File: config.mk
export PLATFORM = asap7
export DESIGN_NAME = sym_vn_lut_multiport
export DESIGN_NICKNAME = d
export VERILOG_FILES = /design/src/rtl/sym_vn_lut_multiport.sv
export SDC_FILE = /design/constraint.sdc
export NUM_CORES = 1
export LEC_CHECK = 0
export ABC_AREA = 0
export BUFFER_PORTS_ARGS = -buffer_cell BUFx2_ASAP7_75t_R
export CORE_ASPECT_RATIO = 2
export CORE_MARGIN = 1
export CORE_UTILIZATION = 30
export CORNER = TC
export DETAILED_ROUTE_END_ITERATION = 16
export HOLD_SLACK_MARGIN = 5.0
export PLACE_DENSITY_LB_ADDON = 0.3
export SLEW_MARGIN = 20
export SYNTH_ARGS = -nofsm -noshare
export SYNTH_HDL_FRONTEND = slang
export SYNTH_SLANG_ARGS = --single-unit
File: constraint.sdc
# times in ps, capacitances in fF
create_clock -name sys_clk -period 1000 [get_ports sys_clk]
set_clock_uncertainty 20 [all_clocks]
set_input_delay 200 -clock sys_clk [delete_from_list [all_inputs] [get_ports sys_clk]]
set_output_delay 200 -clock sys_clk [all_outputs]
set_load 1 [all_outputs]
File: src/rtl/sym_vn_lut_multiport.sv
// Multi-port symmetric VN IB-LUT: per-port sign fold, shared flop table, load bitmap.
// Latency 2 cycles, one request per port per cycle, no backpressure.
module sym_vn_lut_multiport #(
  parameter int  QUAN_SIZE = 3,
  parameter int  PORT_NUM  = 4,
  parameter int  FOLD_MODE = 0,
  parameter int  WR_BYPASS = 0,
  localparam int ADDR_W    = 2*QUAN_SIZE-1
) (
  input  logic                          sys_clk,
  input  logic                          rstn,
  input  logic [PORT_NUM-1:0]           in_valid,
  input  logic [PORT_NUM-1:0]           transpose_en_in,
  input  logic [PORT_NUM*QUAN_SIZE-1:0] y0_in,
  input  logic [PORT_NUM*QUAN_SIZE-1:0] y1_in,
  output logic [PORT_NUM*QUAN_SIZE-1:0] t_c_out,
  output logic [PORT_NUM-1:0]           transpose_en_out,
  output logic [PORT_NUM-1:0]           out_valid,
  input  logic [QUAN_SIZE-1:0]          lut_in,
  input  logic [ADDR_W-1:0]             page_write_addr,
  input  logic                          we,
  input  logic                          load_clr,
  output logic                          lut_ready
);

  localparam int Q     = QUAN_SIZE;
  localparam int DEPTH = 1 << ADDR_W;

  logic [Q-2:0]        y0m_d   [PORT_NUM];
  logic [Q-2:0]        y0m_q   [PORT_NUM];
  logic [Q-1:0]        y1m_d   [PORT_NUM];
  logic [Q-1:0]        y1m_q   [PORT_NUM];
  logic [PORT_NUM-1:0] s0_d, s0_q, v0_q;
  logic [ADDR_W-1:0]   rd_addr [PORT_NUM];
  logic [Q-1:0]        tc_d    [PORT_NUM];
  logic [Q-1:0]        tc_q    [PORT_NUM];
  logic [PORT_NUM-1:0] s1_q, v1_q;
  logic [Q-1:0]        table_q [DEPTH];
  logic [DEPTH-1:0]    bitmap_d, bitmap_q;
  logic                lut_ready_q;

  // Fold the message pair so that only the non-negative y0 half of the table is addressed.
  always_comb begin
    s0_d  = '0;
    y0m_d = '{default: '0};
    y1m_d = '{default: '0};
    for (int p = 0; p < PORT_NUM; p++) begin
      s0_d[p]  = y0_in[p*Q+Q-1] ^ transpose_en_in[p];
      y0m_d[p] = y0_in[p*Q +: Q-1];
      if (FOLD_MODE == 1) begin
        y0m_d[p] = y0m_d[p] ^ {(Q-1){y0_in[p*Q+Q-1]}};
      end
      if (FOLD_MODE == 2) begin
        y1m_d[p] = {y1_in[p*Q+Q-1] ^ s0_d[p], y1_in[p*Q +: Q-1]};
      end else begin
        y1m_d[p] = y1_in[p*Q +: Q] ^ {Q{s0_d[p]}};
      end
    end
  end

  always_comb begin
    rd_addr = '{default: '0};
    tc_d    = '{default: '0};
    for (int p = 0; p < PORT_NUM; p++) begin
      rd_addr[p] = {y0m_q[p], y1m_q[p]};
      tc_d[p]    = table_q[rd_addr[p]];
      if (WR_BYPASS != 0 && we && page_write_addr == rd_addr[p]) begin
        tc_d[p] = lut_in;
      end
    end
  end

  // Clear dominates a coincident write so the bitmap never claims a cleared page is loaded.
  always_comb begin
    bitmap_d = bitmap_q;
    if (load_clr) begin
      bitmap_d = '0;
    end else if (we) begin
      bitmap_d[page_write_addr] = 1'b1;
    end
  end

  always_ff @(posedge sys_clk or negedge rstn) begin
    if (!rstn) begin
      for (int p = 0; p < PORT_NUM; p++) begin
        y0m_q[p] <= '0;
        y1m_q[p] <= '0;
        tc_q[p]  <= '0;
      end
      for (int a = 0; a < DEPTH; a++) begin
        table_q[a] <= '0;
      end
      s0_q        <= '0;
      v0_q        <= '0;
      s1_q        <= '0;
      v1_q        <= '0;
      bitmap_q    <= '0;
      lut_ready_q <= 1'b0;
    end else begin
      for (int p = 0; p < PORT_NUM; p++) begin
        y0m_q[p] <= y0m_d[p];
        y1m_q[p] <= y1m_d[p];
        tc_q[p]  <= tc_d[p];
      end
      if (we) begin
        table_q[page_write_addr] <= lut_in;
      end
      s0_q        <= s0_d;
      v0_q        <= in_valid;
      s1_q        <= s0_q;
      v1_q        <= v0_q;
      bitmap_q    <= bitmap_d;
      lut_ready_q <= &bitmap_d;
    end
  end

  always_comb begin
    t_c_out = '0;
    for (int p = 0; p < PORT_NUM; p++) begin
      t_c_out[p*Q +: Q] = tc_q[p];
    end
  end

  assign transpose_en_out = s1_q;
  assign out_valid        = v1_q;
  assign lut_ready        = lut_ready_q;

endmodule

==> flow_summary_export.csv, run 1 <==
group,metric,value,unit
routing,drc,0,
synth,ys_ff_latch,177,
cts,cts_hold_buf,0,
floorplanning,die_x,18.8,µm
power,power_density,3900,nW/µm²
hold_path,hold_path_class,"flop to flop",
finish,final_layout_size_suffix_gt1_share,32.7,%
sta,period_share,48.7,%
finish,final-seq-area,67.1,µm²
routing,firstDrtPassIters,4,
cts,clk_latency,82,ps
cts,cts_inserted_buffers,17,
floorplanning,dieArea,668,µm²
setup_path,path_max_fanout,25,
setup_path,reg2regPathDepth,5,
routing,drt_iter0_markers,368,
routing,final_antenna_net_count,0,
synth,yosysWarnings,1,
setup_path,cp.arrival,538,ps
power,power_leakage,0.121,µW
cts,clockRootBuffer,"BUFx8",
sta,setup_viol,0,
sta,rsz0062_at_grt,"no",
routing,wl_per_cell,2.60,µm
cts,clock_sinks,177,
floorplanning,boundaryPins,65,
cts,post_cts_resized,0,
sta,fmax,2050,MHz
finish,final_cells,1653,
run_status,status,"complete, no violations",
floorplanning,fp.dieH,35.6,µm
synth,synth_cells,1288,
global_routing,grt_usage,7.68,%
cts,htreeDepth,4,
finish,final_cell_mix,"281 x NAND2x1, 192 x OA211x2, 177 x DFFASRHQNx1, 177 x TIEHIx1, 102 x OR3x1",
cts,clock_path_buffers,2,
global_routing,grt_max_degree,98,
floorplanning,floorplan.core_area,560,µm²
placement,dp_hpwl,3020,µm
run,maxCapViolCount,0,
synth,synth_area_leaders,"DFFASRHQNx1 40%, NAND2x1 15%, OA211x2 13%",
synth,yosysTopAreaCell,"DFFASRHQNx1",
placement,dpl.cell_count,1622,
sta,drv_slew,0,
routing,drt_wl_total,4310,µm
synth,synth.top_cell.area_share,39.7,%
sta,tightest_slew,253,ps
cts,cts_tree,"done",
placement,io_buffer_count,64,
sta,finalHoldViolCount,0,
global_routing,gr-total-overflow,0,
finish,num_antenna_cells,0,
global_routing,grt_first_pass_wirelength,6210,µm
sta,slew_headroom,20.9,%
synth,synth_area_per_cell,0.131,µm²
synth,ys_types,27,
synth,yosysSeqAreaShare,39.7,%
floorplanning,initial_core_util,30.1,%
sta,setup-tns-final,0,ps
power,ir_worst_vdd,1.80,mV
cts,clk_pin_slew,14,ps
setup_path,end_kind,"flop",
finish,syn2layout_area_growth,9.38,%
finish,final.fill_count,2642,
finish,nNetsFinal,1438,
sta,min_period,487,ps
setup_path,path_class,"flop to flop",
finish,multi_input_area,85.4,µm²
setup_path,crit_path_start_kind,"flop",
routing,viasPerCell,7.36,
cts,cts_setup_buffers,0,
routing,via_count,12200,
global_routing,grt_pass1_vias,10300,
hold_path,hold_path_depth,1,
placement,place.gp.congestion,0.595,
floorplanning,row_count,124,
finish,final_common_cell,"NAND2x1",
synth,synth_area,169,µm²
setup_path,crit_required,1051,ps
path summary, 6_finish.rpt:
path / start / to / slack, ps
setup / recovery: rd_addr[15]$_DFF_PN0_ / t_c_out[2]$_DFF_PN0_ / 513
max in group asynchronous: rstn / bitmap_q[11]$_DFF_PN0_ / 698
hold reg to reg: v0_q[2]$_DFF_PN0_ / out_valid[2]$_DFF_PN0_ / 22
hold / removal: v0_q[2]$_DFF_PN0_ / out_valid[2]$_DFF_PN0_ / 22
min in group asynchronous: rstn / table_q[47]$_DFFE_PN0P_ / 105
setup reg to reg: rd_addr[15]$_DFF_PN0_ / t_c_out[2]$_DFF_PN0_ / 513
final cells by class:
type	instances	area share [%]
Multi-Input combinational cell	849	46.2
Sequential cell	177	36.3
Tie cell	177	4.19
Tap cell	248	3.91
Timing Repair Buffer	72	3.27
Clock buffer	18	2.91
Inverter	100	2.38
Clock inverter	12	0.797
where the power goes:
part / total, µW / switching [µW] / internal, µW / leakage [µW]
sequential: 259 / 46.4 / 213 / 0.0318
combinational: 244 / 115 / 129 / 0.0793
clock: 218 / 96.2 / 121 / 0.0101
total: 721 / 258 / 463 / 0.121
Yosys cell counts:
library cell	count
NOR2x1	25
DFFASRHQNx1	177
NAND2x1	281
BUFx6f	2
BUFx3	7
AO21x1	21
INVx2	2
AOI21x1	22
AND3x1	9
BUFx2	152
OR2x2	16
OR2x6	1
AO221x1	2
OR3x1	102
AO33x2	24
OR5x1	11
AND2x2	22
XNOR2x2	16
AND2x4	1
TIEHIx1	1
AND4x1	2
AO22x1	7
INVx1	98
OA211x2	192
OA21x2	83
OR4x1	11
NOR3x1	1
state kept, by name (all words and copies together) (netlist names):
register          flops
bitmap_q             32
lut_ready             1
out_valid             4
rd_addr              20
s0_q                  4
t_c_out              12
table_q              96
transpose_en_out      4
v0_q                  4
worst max-delay path: stages (launching register included):
cell and delay, ps:
DFFASRHQNx1 134, INVx1 123, OA211x2 85, OR3x1 33
AO33x2 47, OR2x2 26
stage by stage:
step	instance area [µm²]	hold slack (ps)	utilization [%]	power [µW]	setup slack (ps)
floorplan	177	26.6	-	475	525
finish	185	22.1	33.0	721	513
global placement	178	26.6	31.7	503	459
global route	185	27.3	33.0	743	505
detailed placement	178	27.3	31.7	504	457
CTS	184	22.3	32.9	722	525
routing by layer:
metal / vias up / wire length, µm / track usage (%)
M3: 644 / 2160 / 15.7
M4: 56 / 302 / 1.60
M2: 7022 / 1780 / 18.7
M1: 4443 / - / -
M6: 0 / 0 / 0
M7: - / 0 / 0
M5: 0 / 63 / 1.47
logic make-up (layout without fill, tap and decap cells):
kind of cell              after synthesis  count (layout)  synth area share, %
other                                   1             177               0.0259
xor gates and xnor gates               16              16                 1.52
DFF                                   177             177                 39.7
buffers and inverters                 261             202                 9.70
AOI/OAI and AO/OA                     351             351                 23.7
and+or+nand+nor                       482             482                 25.4
Note: power is estimated with default switching activity, not from simulation.
==> run 2: changes to the inputs <==
==> constraint.sdc (replaced) <==
# times in ps, capacitances in fF
create_clock -name sys_clk -period 488 [get_ports sys_clk]
set_clock_uncertainty 20 [all_clocks]
set_input_delay 97.6 -clock sys_clk [delete_from_list [all_inputs] [get_ports sys_clk]]
set_output_delay 97.6 -clock sys_clk [all_outputs]
set_load 1 [all_outputs]
==> flow_summary_export.csv, run 2 (synthesis gave the netlist of run 1 again) <==
group,metric,value,unit
setup_path,cp.arrival,409,ps
sta,drv_slew,0,
placement,dp_hpwl,3200,µm
cts,cts_tree,"done",
routing,final_antenna_net_count,0,
sta,min_period,358,ps
cts,htreeDepth,4,
setup_path,path_class,"flop to flop",
placement,dpl.cell_count,1652,
sta,tightest_slew,176,ps
finish,nNetsFinal,1479,
routing,wl_per_cell,2.56,µm
sta,postLayoutSetupSlackWorst,130,ps
cts,clock_sinks,177,
sta,setup-tns-final,0,ps
finish,syn2layout_area_growth,11.7,%
finish,final_cells,1695,
sta,fmax,2790,MHz
power,comb_power_share,34.0,%
routing,drc,0,
global_routing,grt_pass1_vias,10500,
cts,clock_path_buffers,2,
global_routing,grt_usage,7.86,%
floorplanning,initial_core_util,30.1,%
finish,final_common_cell,"NAND2x1",
floorplanning,dieArea,668,µm²
setup_path,cpMaxStageDelayCell,"DFFASRHQNx1",
setup_path,path_max_fanout,24,
hold_path,hold_path_class,"input port to asynchronous set/reset pin",
power,power_density,8040,nW/µm²
floorplanning,floorplan.core_area,560,µm²
finish,largest_reg_flops,96,
cts,cts_hold_buf,12,
floorplanning,row_count,124,
setup_path,reg2reg_from,"rd_addr[1]$_DFF_PN0_",
power,pwr-share-seq,34.7,%
sta,finalHoldViolCount,0,
setup_path,critPathBufInv,1,
finish,multi_input_area,85.4,µm²
power,ir_worst_vdd,3.60,mV
floorplanning,die_x,18.8,µm
sta,period_share,73.4,%
run_status,status,"complete, no violations",
cts,clk_pin_slew,16,ps
sta,setup_viol,0,
cts,clk_latency,83,ps
sta,rsz0062_at_grt,"no",
setup_path,ff2ff_setup_slack,130,ps
setup_path,cp_top_family,"flip-flops",
routing,drt_wl_total,4340,µm
setup_path,end_kind,"flop",
floorplanning,boundaryPins,65,
finish,num_antenna_cells,0,
global_routing,gr-total-overflow,0,
setup_path,crit_chain,"BUFx6f -> NAND2x1 -> OA211x2 -> OR3x1 -> AO33x2 -> OR2x2",
setup_path,critPathMaxStageDelay,113,ps
routing,firstDrtPassIters,4,
setup_path,reg2reg_to,"t_c_out[9]$_DFF_PN0_",
finish,final-seq-area,67.1,µm²
placement,place_ws,70.4,ps
finish,final_cell_mix,"281 x NAND2x1, 192 x OA211x2, 177 x DFFASRHQNx1, 177 x TIEHIx1, 102 x OR3x1",
setup_path,crit_required,538,ps
power,swShare,34.4,%
sta,slew_headroom,44.9,%
power,power.internal,995,µW
setup_path,crit_path_start_kind,"flop",
cts,cts_inserted_buffers,17,
cts,post_cts_resized,0,
finish,final_layout_size_suffix_gt1_share,34.6,%
finish,final_util,33.7,%
run,maxCapViolCount,0,
floorplanning,fp.dieH,35.6,µm
power,power_frac_clock,31.3,%
finish,final.fill_count,2678,
setup_path,reg2regPathDepth,6,
power,switchingPower,522,µW
routing,via_count,12500,
finish,max_flop_register,"table_q",
placement,io_buffer_count,64,
cts,clockRootBuffer,"BUFx8",
cts,cts_setup_buffers,0,
power,power,1520,µW
global_routing,grt_max_degree,68,
power,power_leakage,0.127,µW
routing,viasPerCell,7.39,
routing,drt_iter0_markers,459,
placement,place.gp.congestion,0.578,
global_routing,grt_first_pass_wirelength,6380,µm
run 2: cell types whose count changed in the layout (fill, tap and decap cells not counted), moves of 2 or more:
cell    delta
BUFx6f     +2
BUFx2     +11
INVx8      -2
BUFx3     +27
BUFx8      +2
INVx3      -2
INVx6      -2
BUFx10     +5
run 2: layout make-up:
| type | instances | area share (%) |
|---|---|---|
| sequential | 177 | 35.6 |
| clock buffer | 23 | 3.43 |
| timing repair buffer | 113 | 4.95 |
| tie | 177 | 4.10 |
| clock inverter | 8 | 0.525 |
| inverter | 100 | 2.33 |
| tap | 248 | 3.83 |
| multi-input combinational | 849 | 45.3 |
run 2: worst register-to-register path, delay by kind of cell (launching register included):
family,cells,stage delay [ps]
buf+inv,1,54
flops,1,113
compound gates,2,81
simple gates,3,78
run 2: how the worst max path moves through the flow:
stage	slack (ps)	from	endpoint	cells past startpoint
3_5_place_dp	70	page_write_addr[1]	lut_ready$_DFF_PN0_	7
2_1_floorplan	116	page_write_addr[4]	lut_ready$_DFF_PN0_	8
3_3_place_gp	72	page_write_addr[1]	lut_ready$_DFF_PN0_	7
5_1_grt	124	rd_addr[6]$_DFF_PN0_	t_c_out[8]$_DFF_PN0_	6
6_report	130	rd_addr[1]$_DFF_PN0_	t_c_out[9]$_DFF_PN0_	6
4_1_cts	132	rd_addr[6]$_DFF_PN0_	t_c_out[8]$_DFF_PN0_	6
run 2: metrics by stage:
stage / hold slack (ps) / cell area, µm²
after detailed placement: 27.5 / 180
final: 7.63 / 189
after global placement: 26.8 / 180
after floorplan: 26.6 / 177
after CTS: 9.57 / 189
after global routing: 6.47 / 189
run 2: power by group through the flow:
stage	registers (µW)	logic (µW)	clock network, µW
2_1_floorplan	468	505	0
3_3_place_gp	533	509	0
5_1_grt	531	538	495
4_1_cts	525	513	482
6_report	526	516	475
3_5_place_dp	532	510	0
run 2: per-layer routing:
layer  wire [µm]  track usage, %
M7             0               0
M4           324            1.52
M2          1780            19.4
M5            47            1.24
M6             0               0
M3          2190            16.1
